<file path="src/rtl/lfsr_pkg.sv">
// Shared constants and helpers for the lfsr_prbs family.
// The optional period counter in lfsr_prbs is enabled by the LFSR_PERIOD_CNT_EN macro.
package lfsr_pkg;

  localparam logic MODE_FIB = 1'b0;
  localparam logic MODE_GAL = 1'b1;

  // Maximal-length tap masks (bit i set = q[i] is a tap), indexed by width.
  function automatic logic [31:0] lfsr_default_taps(input int n);
    logic [31:0] t;
    case (n)
      2:  t = 32'h0000_0003;
      3:  t = 32'h0000_0006;
      4:  t = 32'h0000_000C;
      5:  t = 32'h0000_0014;
      6:  t = 32'h0000_0030;
      7:  t = 32'h0000_0060;
      8:  t = 32'h0000_00B8;
      9:  t = 32'h0000_0110;
      10: t = 32'h0000_0240;
      11: t = 32'h0000_0500;
      12: t = 32'h0000_0E08;
      13: t = 32'h0000_1C80;
      14: t = 32'h0000_3802;
      15: t = 32'h0000_6000;
      16: t = 32'h0000_D008;
      17: t = 32'h0001_2000;
      18: t = 32'h0002_0400;
      19: t = 32'h0007_2000;
      20: t = 32'h0009_0000;
      21: t = 32'h0014_0000;
      22: t = 32'h0030_0000;
      23: t = 32'h0042_0000;
      24: t = 32'h00E1_0000;
      25: t = 32'h0120_0000;
      26: t = 32'h0200_0023;
      27: t = 32'h0400_0013;
      28: t = 32'h0900_0000;
      29: t = 32'h1400_0000;
      30: t = 32'h2000_0029;
      31: t = 32'h4800_0000;
      32: t = 32'h8020_0003;
      default: t = 32'h0000_0000;
    endcase
    return t;
  endfunction

endpackage

</file>
<file path="src/rtl/lfsr_next.sv">
// Combinational LFSR next-state for Fibonacci or Galois topology.
// Shared by the generator and any future PRBS checker.
module lfsr_next
  import lfsr_pkg::*;
#(
  parameter int N = 8,
  parameter logic [N-1:0] TAPS = N'(8'hB8)
) (
  input  logic [N-1:0] q,
  input  logic         mode,
  output logic [N-1:0] nxt,
  output logic         nxt_zero
);

  logic fb;

  // Fibonacci shifts the tap parity in at the top; Galois folds the exiting bit into the taps.
  always_comb begin
    fb = ^(q & TAPS);
    if (mode == MODE_FIB) begin
      nxt = {fb, q[N-1:1]};
    end else begin
      nxt = {1'b0, q[N-1:1]} ^ ({N{q[0]}} & TAPS);
    end
  end

  assign nxt_zero = (nxt == '0);

endmodule

</file>
<file path="src/rtl/lfsr_prbs.sv">
// Parametrised PRBS generator: load/step/hold, all-zero lock-up recovery,
// wrap detection against the last loaded (or reset) reference state.
// Define LFSR_PERIOD_CNT_EN to build the step counter that reports the period.
module lfsr_prbs
  import lfsr_pkg::*;
#(
  parameter int N = 8,
  parameter logic [N-1:0] TAPS = N'(8'hB8),
  parameter logic [N-1:0] INIT = '1
) (
  input  logic         clk,
  input  logic         reset,
  input  logic         en,
  input  logic         mode,
  input  logic         load,
  input  logic [N-1:0] seed,
  output logic [N-1:0] q,
  output logic         bit_out,
  output logic         lockup,
  output logic         wrap,
  output logic [N-1:0] period
);

  localparam logic [N-1:0] ONES    = '1;
  localparam logic [N-1:0] RST_VAL = (INIT == '0) ? ONES : INIT;

  logic [N-1:0] nxt;
  logic         nxt_zero;
  logic [N-1:0] committed;
  logic [N-1:0] ref_state;
  logic         step;
  logic         wrap_hit;

  lfsr_next #(.N(N), .TAPS(TAPS)) u_next (
    .q        (q),
    .mode     (mode),
    .nxt      (nxt),
    .nxt_zero (nxt_zero)
  );

  // A zero next state would lock the register forever, so substitute all-ones.
  always_comb begin
    committed = nxt_zero ? ONES : nxt;
    step      = en && !load;
    wrap_hit  = step && (committed == ref_state);
  end

  assign bit_out = q[0];

  // State, reference and one-cycle status pulses; priority reset > load > en > hold.
  always_ff @(posedge clk or posedge reset) begin
    if (reset) begin
      q         <= RST_VAL;
      ref_state <= RST_VAL;
      lockup    <= 1'b0;
      wrap      <= 1'b0;
    end else begin
      lockup <= 1'b0;
      wrap   <= 1'b0;
      if (load) begin
        if (seed == '0) begin
          q         <= ONES;
          ref_state <= ONES;
          lockup    <= 1'b1;
        end else begin
          q         <= seed;
          ref_state <= seed;
        end
      end else if (en) begin
        q      <= committed;
        lockup <= nxt_zero;
        wrap   <= wrap_hit;
      end
    end
  end

`ifdef LFSR_PERIOD_CNT_EN
  logic [N-1:0] count;
  logic [N-1:0] count_inc;

  // Saturating increment so an unreachable reference never rolls the counter over.
  always_comb begin
    count_inc = (count == ONES) ? count : count + 1'b1;
  end

  // Count steps since the last load/wrap; capture the length when the sequence wraps.
  always_ff @(posedge clk or posedge reset) begin
    if (reset) begin
      count  <= '0;
      period <= '0;
    end else if (load) begin
      count <= '0;
    end else if (step) begin
      if (wrap_hit) begin
        period <= count_inc;
        count  <= '0;
      end else begin
        count <= count_inc;
      end
    end
  end
`else
  assign period = '0;
`endif

endmodule

</file>
<file path="config.mk">
export PLATFORM = ihp-sg13g2
export DESIGN_NAME = lfsr_prbs
export DESIGN_NICKNAME = d
export VERILOG_FILES = /design/src/rtl/lfsr_pkg.sv /design/src/rtl/lfsr_next.sv /design/src/rtl/lfsr_prbs.sv
export SDC_FILE = /design/constraint.sdc
export NUM_CORES = 1
export LEC_CHECK = 0
export BUFFER_PORTS_ARGS = -buffer_cell sg13g2_buf_2
export CAP_MARGIN = 5
export CORE_MARGIN = 20
export CORE_UTILIZATION = 45
export CTS_CLUSTER_DIAMETER = 100
export DETAILED_ROUTE_END_ITERATION = 10
export GPL_TIMING_DRIVEN = 0
export PLACE_DENSITY = 0.76
export SLEW_MARGIN = 10
export SYNTH_ARGS = -nofsm -noshare
export SYNTH_HDL_FRONTEND = slang
export SYNTH_SLANG_ARGS = --single-unit
</file>
<file path="constraint.sdc">
create_clock -name clk -period 1.3 [get_ports clk]
set_input_delay 0.13 -clock clk [delete_from_list [all_inputs] [get_ports clk]]
set_output_delay 0.13 -clock clk [all_outputs]
set_load 0.05 [all_outputs]
</file>
==> results of run 1 <==
-- metal layers --
layer,vias to the layer above,GRT usage (%)
Metal5,-,0
Metal4,0,0.203
Metal3,27,9.00
Metal2,505,13.1
Metal1,575,-
-- what timing repair did --
item / 4_1_cts / 5_1_grt
gates resized for setup: 1 / 3
endpoints found under the setup margin: 1 / 4
setup buffers: 1 / 9
hold buffers: 0 / 0
pin swaps: 1 / 5
cloned: 0 / 0
-- logic make-up (layout without fill, tap and decap cells) --
family          count (synthesis)  count (layout)  share of synthesized area [%]
simple gates                   49              49                           22.3
compound gates                 32              32                           16.5
buf+inv                        30              72                           10.0
flops                          18              18                           42.3
xor+xnor                       11              11                           7.66
other cells                     1               8                          0.348
mux                             1               1                          0.870
-- registers in the layout (all words and copies together) (netlist names) --
name	flops
q	8
ref_state	8
lockup	1
wrap	1
-- power by group through the flow --
| stage | Sequential, mW | Combinational (mW) | Clock [mW] |
|---|---|---|---|
| 4_1_cts | 0.833 | 0.325 | 0.215 |
| 3_5_place_dp | 0.844 | 0.323 | 0 |
| 5_1_grt | 0.841 | 0.367 | 0.236 |
| 6_report | 0.837 | 0.340 | 0.206 |
| 2_1_floorplan | 0.834 | 0.248 | 0 |
| 3_3_place_gp | 0.841 | 0.312 | 0 |
-- cell type report --
class	count	area, um2	area share [%]
multi-input cells	93	991	39.7
flip-flops and latches	18	887	35.5
repair buffers	35	296	11.8
plain buffers	12	111	4.43
inverters	18	98.0	3.92
tie cells	8	58.1	2.33
clock buffers	5	45.4	1.82
clock inverters	2	10.9	0.436
-- per-stage QoR --
step	utilization [%]	instance area, um2	setup TNS [ns]	worst slack (ns)
floorplan	-	2140	0	0.175
CTS	55.8	2430	0	0.0317
finish	57.4	2500	0	0.0515
global route	57.4	2500	-0.0260	-0.0260
detailed placement	54.2	2360	0	0.0304
global placement	53.7	2340	0	0.0650
-- worst max-delay path by stage --
stage | cells after the start | from | end | slack, ns
4_1_cts | 7 | q[2] | wrap | 0.03
5_1_grt | 8 | q[3] | wrap | -0.03
3_5_place_dp | 6 | q[2] | wrap | 0.03
3_3_place_gp | 6 | q[2] | wrap | 0.06
6_report | 8 | q[3] | wrap | 0.05
2_1_floorplan | 7 | q[3] | wrap | 0.18
-- synth_stat cells (all sizes together) --
cell type / number
nor4: 3
a221oi: 4
nand4: 2
o21ai: 15
nand2: 9
nand3b: 4
nand3: 6
xor2: 2
a21o: 7
and3: 2
inv: 18
a21oi: 5
nor2: 11
buf: 12
mux2: 1
xnor2: 9
tielo: 1
and2: 2
nor3: 4
nand2b: 1
a22oi: 1
nor2b: 1
or2: 2
dfrbpq: 18
and4: 1
or3: 1
-- worst reg2reg max path, stage delays in order, from the launching register on --
cell      delay (ns)
dfrbpq_1        0.20
buf_8           0.07
and4_1          0.18
nand4_1         0.11
buf_2           0.12
nand3_1         0.07
xor2_1          0.14
o21ai_1         0.08
nor4_2          0.15
==> results.sh, run 1 <==
export IMPL_finalSetupViolations=0
export IMPL_cts_tree="built"
export IMPL_routedWlPerCell_um=23.4
export IMPL_crit_path_max_incr_delay_ns=0.20
export IMPL_synth_seq_cells=18
export IMPL_worstRegToRegCells=8
export IMPL_period_share_pct=96.0
export IMPL_wl_metal2_um=2250
export IMPL_cts_buffer_depth=2
export IMPL_initial_core_util_pct=47.9
export IMPL_wl_metal3_um=2090
export IMPL_dp_cells=174
export IMPL_synth_area_leaders="dfrbpq_1 (42%), o21ai_1 (6.5%), xnor2_1 (6.3%), inv_1 (4.7%), a21o_1 (4.3%)"
export IMPL_power_share_combinational_pct=24.6
export IMPL_min_from="seed[5]"
export IMPL_vias_per_cell=5.80
export IMPL_dp_hpwl_um=3500
export IMPL_layout_commonest_cell="buf_2"
export IMPL_detail_route_antenna_nets=0
export IMPL_wl_metal4_um=118
export IMPL_htree_levels=2
export IMPL_crit_family="simple AND/OR/NAND/NOR gates"
export IMPL_highest_layer="Metal4"
export IMPL_endpoint_kind="flop"
export IMPL_min_to="ref_state[5]"
export IMPL_drtPass1Iterations=5
export IMPL_rrSetupSlack_ns=0.05
export IMPL_worstHoldPathType="in2reg"
export IMPL_clk_latency_ns=0.20
export IMPL_cp_arrival_ns=1.30
export IMPL_critPathBufInv=2
export IMPL_drive_gt1_share_pct=19.9
export IMPL_pwr_share_clk_pct=14.9
export IMPL_place_congestion=0.545
export IMPL_slowest_stage="dfrbpq_1"
export IMPL_layout_cells_non_filler=191
export IMPL_io_pins=32
export IMPL_max_cap_violations=0
export IMPL_io_buffers=22
export IMPL_synth_top_area_share_pct=42.3
export IMPL_antenna_found_initial=0
export IMPL_vias=1107
export IMPL_max_slew_margin_pct=87.4
export IMPL_power_switching_mw=0.373
export IMPL_drt_iter0_markers=68
export IMPL_ys_types=31
export IMPL_reg2reg_to="wrap"
export IMPL_die_area_mm2=0.0117
export IMPL_pwr_share_seq_pct=60.5
export IMPL_final_hold_viol_count=0
export IMPL_drv_slew=0
export IMPL_fmax_mhz=801
export IMPL_grt_setup_unrepaired="yes"
export IMPL_crit_chain="buf_8 > and4_1 > nand4_1 > buf_2 > nand3_1 > xor2_1 > o21ai_1 > nor4_2"
export IMPL_crit_path_start_kind="flop"
export IMPL_grt_max_degree=9
export IMPL_swShare_pct=27.0
export IMPL_tightestPinTransition_ns=0.315
export IMPL_routed_wl_um=4460
export IMPL_ys_warn_count=1
export IMPL_synth_seq_area_share_pct=42.3
export IMPL_track_usage_pct=5.45
export IMPL_cts_buffers_inserted=5
export IMPL_synth_top_cell_by_area="dfrbpq_1"
export IMPL_fill_cells=236
export IMPL_rows=17
export IMPL_skew_ns=0.00788
export IMPL_timing_rr_start="q[3]"
export IMPL_grt_pass1_vias=1083
export IMPL_dieHeight_um=108
export IMPL_irDropWorstVdd_mv=3.04
export IMPL_p_leak_nw=129
export IMPL_outcome="finished, final reports clean"
export IMPL_crit_required_ns=1.35
export IMPL_drv_fanout=0
export IMPL_core_area_mm2=0.00435
export IMPL_crit_type="reg2reg"
export IMPL_cp_max_fo=3
export IMPL_root_buffer="buf_2"
export IMPL_hold_path_depth=3
export IMPL_n_antenna_cell=0
export IMPL_layout_min_cycle_time_ns=1.25
export IMPL_final_cell_mix="buf_2 (28), buf_1 (22), inv_1 (20), o21ai_1 (15), dfrbpq_1 (15)"
export IMPL_drc=0
export IMPL_cts_sinks=18
export IMPL_grt_pass1_wl_um=6960
export IMPL_syn_inst=142
export IMPL_clkTransAtPathRegs_ns=0.06
export IMPL_power_density_mw_per_mm2=554
export IMPL_tap_cells=0
export IMPL_hold_slack_ns=0.143
export IMPL_p_total_mw=1.38
export IMPL_syn2layout_area_growth_pct=19.8
export IMPL_nets=204
export IMPL_synth_cell_area_mm2=0.00208
export IMPL_internal_power_mw=1.01
export IMPL_syn_area_per_cell_um2=14.7
export IMPL_overflow=0
export IMPL_die_x_um=108
No activity file was read; power rests on OpenSTA's default activity.
==> run 2: changes to the inputs <==
PLACE_DENSITY = 0.74   (was 0.76)
==> run 2 against run 1 <==
Critical path depth shrank 2. Largest power group unchanged. Largest cell class unchanged. Combinational power rose by 5%. Utilization rose by 1.4 points. Setup slack worse by 0.034 ns. Cell count up 3.7%.
==> results.sh, run 2 (synthesized netlist as in run 1, its figures left out) <==
export IMPL_worstHoldPathType="in2reg"
export IMPL_busiest_layer="Metal2"
export IMPL_cts_sinks=18
export IMPL_drc=0
export IMPL_period_share_pct=98.6
export IMPL_vias=1110
export IMPL_layout_min_cycle_time_ns=1.28
export IMPL_cp_arrival_ns=1.33
export IMPL_post_place_ws_ns=0.00321
export IMPL_fill_cells=256
export IMPL_syn2layout_area_growth_pct=22.6
export IMPL_htree_levels=2
export IMPL_crit_path_start_kind="flop"
export IMPL_layout_cells_non_filler=198
export IMPL_grt_setup_unrepaired="yes"
export IMPL_cts_buffers_inserted=5
export IMPL_cts_buffer_depth=2
export IMPL_rrSetupSlack_ns=0.02
export IMPL_die_area_mm2=0.0117
export IMPL_layout_commonest_cell="buf_1"
export IMPL_drive_gt1_share_pct=19.2
export IMPL_dp_hpwl_um=3450
export IMPL_timing_rr_start="q[7]"
export IMPL_reg2reg_to="wrap"
export IMPL_grt_max_degree=9
export IMPL_vias_per_cell=5.61
export IMPL_clkTransAtPathRegs_ns=0.06
export IMPL_wl_metal4_um=136
export IMPL_min_to="q[6]"
export IMPL_metal3_usage_pct=8.70
export IMPL_core_area_mm2=0.00435
export IMPL_detail_route_antenna_nets=0
export IMPL_min_from="seed[6]"
export IMPL_io_pins=32
export IMPL_n_antenna_cell=0
export IMPL_grt_pass1_vias=1014
export IMPL_crit_type="reg2reg"
export IMPL_routedWlPerCell_um=22.5
export IMPL_wl_metal2_um=2300
export IMPL_irDropWorstVdd_mv=4.59
export IMPL_dieHeight_um=108
export IMPL_tightestPinTransition_ns=0.299
export IMPL_finalSetupViolations=0
export IMPL_crit_required_ns=1.35
export IMPL_dp_cells=175
export IMPL_endpoint_kind="flop"
export IMPL_hold_buffers=0
export IMPL_drt_iter0_markers=94
export IMPL_clk_latency_ns=0.19
export IMPL_tap_cells=0
export IMPL_setup_ws_ns=0.0176
export IMPL_skew_ns=0.00503
export IMPL_final_hold_viol_count=0
export IMPL_fmax_mhz=780
export IMPL_initial_core_util_pct=47.9
export IMPL_reg_largest_list="q: 8 flops, ref_state: 8 flops"
export IMPL_hold_path_depth=4
export IMPL_outcome="finished, final reports clean"
export IMPL_grt_use_metal4_pct=0
export IMPL_root_buffer="buf_2"
export IMPL_max_slew_margin_pct=88.1
export IMPL_antenna_found_initial=0
export IMPL_worstRegToRegCells=6
export IMPL_drv_slew=0
export IMPL_cp_max_fo=5
export IMPL_grt_pass1_wl_um=6500
export IMPL_final_cell_mix="buf_1 (30), buf_2 (27), inv_1 (20), o21ai_1 (15), dfrbpq_1 (14)"
export IMPL_p_leak_nw=123
export IMPL_power_density_mw_per_mm2=547
export IMPL_track_usage_pct=5.09
export IMPL_wl_metal3_um=2020
export IMPL_die_x_um=108
export IMPL_rows=17
export IMPL_cts_tree="built"
export IMPL_nets=211
export IMPL_overflow=0
export IMPL_drv_fanout=0
export IMPL_use_metal2_pct=12.1
export IMPL_routed_wl_um=4460
export IMPL_max_cap_violations=0
export IMPL_drtPass1Iterations=4
export IMPL_place_congestion=0.530
export IMPL_io_buffers=22
==> run 2: worst max-delay path by stage <==
stage	from	endpoint	slack, ns	cells past startpoint
after global placement	q[2]	wrap	0.07	6
after detailed placement	mode	wrap	0.003	7
after global routing	q[4]	wrap	-0.01	7
after CTS	q[2]	wrap	0.006	6
after floorplan	q[3]	wrap	0.18	7
final	q[7]	wrap	0.02	6
==> run 2: metrics by stage <==
stage          area [um2]  hold slack, ns  TNS [ns]  utilization (%)  power, mW
6_report             2560           0.151         0             58.8       1.40
5_1_grt              2560           0.131   -0.0148             58.8       1.46
4_1_cts              2420           0.140         0             55.7       1.37
3_5_place_dp         2360           0.301         0             54.4       1.17
3_3_place_gp         2340           0.296         0             53.7       1.15
2_1_floorplan        2140           0.261         0                -       1.08
==> run 2: metal layers <==
| metal | share of wire [%] | up-vias |
|---|---|---|
| Metal5 | 0 | - |
| Metal4 | 3.1 | 0 |
| Metal3 | 45 | 27 |
| Metal2 | 52 | 495 |
| Metal1 | - | 588 |
==> run 2: critical path, cell delays in order, from the launching register on <==
cell and delay [ns]:
dfrbpq_2 0.24, and4_1 0.20, nand4_1 0.20, and2_2 0.18, nand3_1 0.06, a22oi_1 0.11
nor4_2 0.15
==> run 2: what timing repair did <==
item	in CTS	in global routing
gates resized for setup	0	6
setup endpoints to repair	0	6
setup buffers	0	16
==> run 2: final cells by class <==
| class | count | area [um2] | share of cell area [%] |
|---|---|---|---|
| buffer | 12 | 120 | 4.68 |
| sequential | 18 | 889 | 34.8 |
| clock inverter | 2 | 10.9 | 0.426 |
| timing repair buffer | 42 | 345 | 13.5 |
| tie | 8 | 58.1 | 2.27 |
| multi-input combinational | 93 | 991 | 38.8 |
| inverter | 18 | 98.0 | 3.83 |
| clock buffer | 5 | 45.4 | 1.77 |
==> run 2: report_power, final <==
group / internal [mW] / switching (mW)
Clock: 0.0810 / 0.122
Combinational: 0.141 / 0.216
Sequential: 0.801 / 0.0359
==> run 3: changes to the inputs <==
ABC_AREA = 1   (was unset)
==> run 3 against run 2 <==
The run now ends with setup timing unresolved. Largest cell class unchanged. Sequential share of layout area down 0.82 points. Highest routed layer unchanged. Largest power group unchanged. Clock-buffer cell count unchanged. Die area fell by 0.17%. Worst hold slack lost 0.0085 ns. First-iteration DRC count up 50%. Setup slack lost 0.027 ns. Global-route usage is 1.1 points higher. Utilization increased by 1.5 points. Non-clock buffer count rose by 6. Total power rose by 0.16%.
==> results.sh, run 3 <==
export IMPL_dpl_cell_area_mm2=0.00238
export IMPL_syn2layout_area_growth_pct=26.2
export IMPL_internal_power_mw=1.01
export IMPL_p_leak_nw=119
export IMPL_grt_pass1_vias=1190
export IMPL_cp_startpoint="q[0]"
export IMPL_layout_commonest_cell="buf_1"
export IMPL_setup_ws_ns=-0.00984
export IMPL_skew_ns=0.00407
export IMPL_tap_cells=0
export IMPL_track_usage_pct=6.22
export IMPL_ys_warn_count=1
export IMPL_drv_slew=0
export IMPL_synth_seq_cells=18
export IMPL_ys_types=22
export IMPL_die_area_mm2=0.0117
export IMPL_synth_top_cell_by_area="dfrbpq_1"
export IMPL_routedWlPerCell_um=21.3
export IMPL_syn_inst=159
export IMPL_htree_levels=2
export IMPL_swShare_pct=27.6
export IMPL_period_share_pct=101
export IMPL_routed_wl_um=4710
export IMPL_power_switching_mw=0.386
export IMPL_cp_arrival_ns=1.39
export IMPL_rows=17
export IMPL_crit_path_start_kind="flop"
export IMPL_finalSetupViolations=1
export IMPL_power_share_combinational_pct=25.9
export IMPL_final_hold_viol_count=0
export IMPL_crit_family="simple AND/OR/NAND/NOR gates"
export IMPL_io_buffers=22
export IMPL_pwr_share_clk_pct=14.6
export IMPL_critPathBufInv=3
export IMPL_root_buffer="buf_2"
export IMPL_vias_per_cell=5.34
export IMPL_nets=234
export IMPL_drc=0
export IMPL_reg_largest_list="q: 8 flops, ref_state: 8 flops"
export IMPL_overflow=0
export IMPL_clkTransAtPathRegs_ns=0.06
export IMPL_worstHoldPathType="in2reg"
export IMPL_core_area_mm2=0.00435
export IMPL_final_cell_mix="buf_1 (36), inv_1 (28), nand2_1 (28), buf_2 (27), o21ai_1 (15)"
export IMPL_cts_buffers_inserted=5
export IMPL_antenna_found_initial=0
export IMPL_grt_setup_unrepaired="yes"
export IMPL_metal3_usage_pct=10.0
export IMPL_cts_buffer_depth=2
export IMPL_fmax_mhz=763
export IMPL_hold_slack_ns=0.143
export IMPL_cts_tree="built"
export IMPL_fill_cells=248
export IMPL_detail_route_antenna_nets=0
export IMPL_layout_min_cycle_time_ns=1.31
export IMPL_crit_type="reg2reg"
export IMPL_dieHeight_um=108
export IMPL_crit_chain="inv_8 > nand2_2 > xnor2_1 > nand2_1 > nor2_2 > nand3_1 > buf_4 > buf_8 > nand2_2 > xnor2_1 > nor2_2 > nand2_2 > nor2_2"
export IMPL_synth_top_area_share_pct=42.4
export IMPL_irDropWorstVdd_mv=4.17
export IMPL_synth_seq_area_share_pct=42.4
export IMPL_synth_commonest_cells="nand2_1 (30), inv_1 (27), dfrbpq_1 (18), o21ai_1 (15), nand3_1 (12)"
export IMPL_drive_gt1_share_pct=22.2
export IMPL_initial_core_util_pct=47.8
export IMPL_power_density_mw_per_mm2=534
export IMPL_io_pins=32
export IMPL_max_slew_margin_pct=89.3
export IMPL_outcome="complete, but fails checks"
export IMPL_yosysMostFrequentCell="nand2_1"
export IMPL_n_antenna_cell=0
export IMPL_use_metal2_pct=15.5
export IMPL_crit_required_ns=1.38
export IMPL_endpoint_kind="flop"
export IMPL_grt_pass1_wl_um=7570
export IMPL_drt_iter0_markers=141
export IMPL_busiest_layer="Metal2"
export IMPL_slowest_stage="dfrbpq_2"
export IMPL_max_cap_violations=0
export IMPL_fin_setup_tns_ns=-0.00984
export IMPL_drv_fanout=0
export IMPL_synth_flop_cell="dfrbpq_1"
export IMPL_multi_input_area_um2=953
export IMPL_dp_hpwl_um=3580
export IMPL_cp_max_fo=8
export IMPL_tightestPinTransition_ns=0.269
export IMPL_syn_area_per_cell_um2=13.1
export IMPL_grt_use_metal4_pct=0
export IMPL_die_x_um=108
export IMPL_grt_max_degree=9
export IMPL_vias=1181
export IMPL_crit_path_max_incr_delay_ns=0.22
export IMPL_drtPass1Iterations=4
export IMPL_synth_area_leaders="dfrbpq_1 (42%), nand2_1 (10%), inv_1 (7.1%), o21ai_1 (6.5%), xnor2_1 (6.3%)"
export IMPL_place_congestion=0.543
export IMPL_stdcell_area_mm2=0.00262
export IMPL_clk_latency_ns=0.19
export IMPL_cts_sinks=18
export IMPL_synth_cell_area_mm2=0.00208
export IMPL_min_from="seed[1]"
export IMPL_pwr_share_seq_pct=59.5
export IMPL_failed_checks="setup timing"
export IMPL_regArea_um2=891
export IMPL_timing_rr_start="q[0]"
==> run 3: path summary, 6_finish.rpt <==
check / slack (ns) / depth (start not counted) / end
worst min register to register: 0.31 / 2 / ref_state[6]
worst max-delay path: -0.01 / 13 / wrap
min in group asynchronous: 0.28 / 3 / ref_state[2]
max in group asynchronous: 0.72 / 4 / q[6]
worst min-delay path: 0.14 / 4 / ref_state[1]
worst max register to register: -0.01 / 13 / wrap
==> run 3: area by class of cell <==
type / count / area share, %
Buffer: 12 / 3.60
Clock buffer: 5 / 1.73
Clock inverter: 2 / 0.415
Inverter: 28 / 6.36
Multi-Input combinational cell: 100 / 36.3
Sequential cell: 18 / 34.0
Tie cell: 8 / 2.21
Timing Repair Buffer: 48 / 15.4
==> run 3: logic make-up (layout without fill, tap and decap cells) <==
group,after synthesis,count (layout),synth area share [%]
XOR/XNOR,11,11,7.68
buffers and inverters,40,95,12.5
AO/OA/AOI/OAI,24,24,11.2
AND/OR/NAND/NOR,65,65,25.9
other,1,8,0.349
flip-flops,18,18,42.4
==> run 3: repair_timing <==
| item | in CTS | in global routing |
|---|---|---|
| hold buffers | 0 | 0 |
| pin swaps | 3 | 4 |
| endpoints found under the setup margin | 7 | 2 |
| cloned | 0 | 0 |
| setup buffers | 11 | 8 |
| gates resized for setup | 10 | 4 |
==> run 3: power groups by stage <==
stage / Sequential, mW / Clock (mW) / Combinational (mW)
CTS: 0.835 / 0.211 / 0.335
detailed placement: 0.843 / 0 / 0.314
global route: 0.837 / 0.233 / 0.398
floorplan: 0.833 / 0 / 0.238
finish: 0.833 / 0.204 / 0.363
global placement: 0.841 / 0 / 0.302
==> run 3: per-layer routing <==
metal	wire [um]	part of all wire [%]
Metal2	2420	51
Metal3	2120	45
Metal4	171	3.6
Metal5	0	0
==> run 3: stage by stage <==
step / power (mW) / setup slack, ns / instances / utilization (%)
after global placement: 1.14 / -0.115 / 188 / 53.6
final: 1.40 / -0.00984 / 221 / 60.3
after global routing: 1.47 / -0.146 / 221 / 60.3
after CTS: 1.38 / 0.0164 / 213 / 58.7
after detailed placement: 1.16 / -0.279 / 195 / 54.8
after floorplan: 1.07 / 0.0585 / 166 / -
==> run 3: tightest hold or removal path, cell delays in order <==
cell and delay, ns:
buf_2 0.06, inv_1 0.04, nand2_1 0.04, o21ai_1 0.04
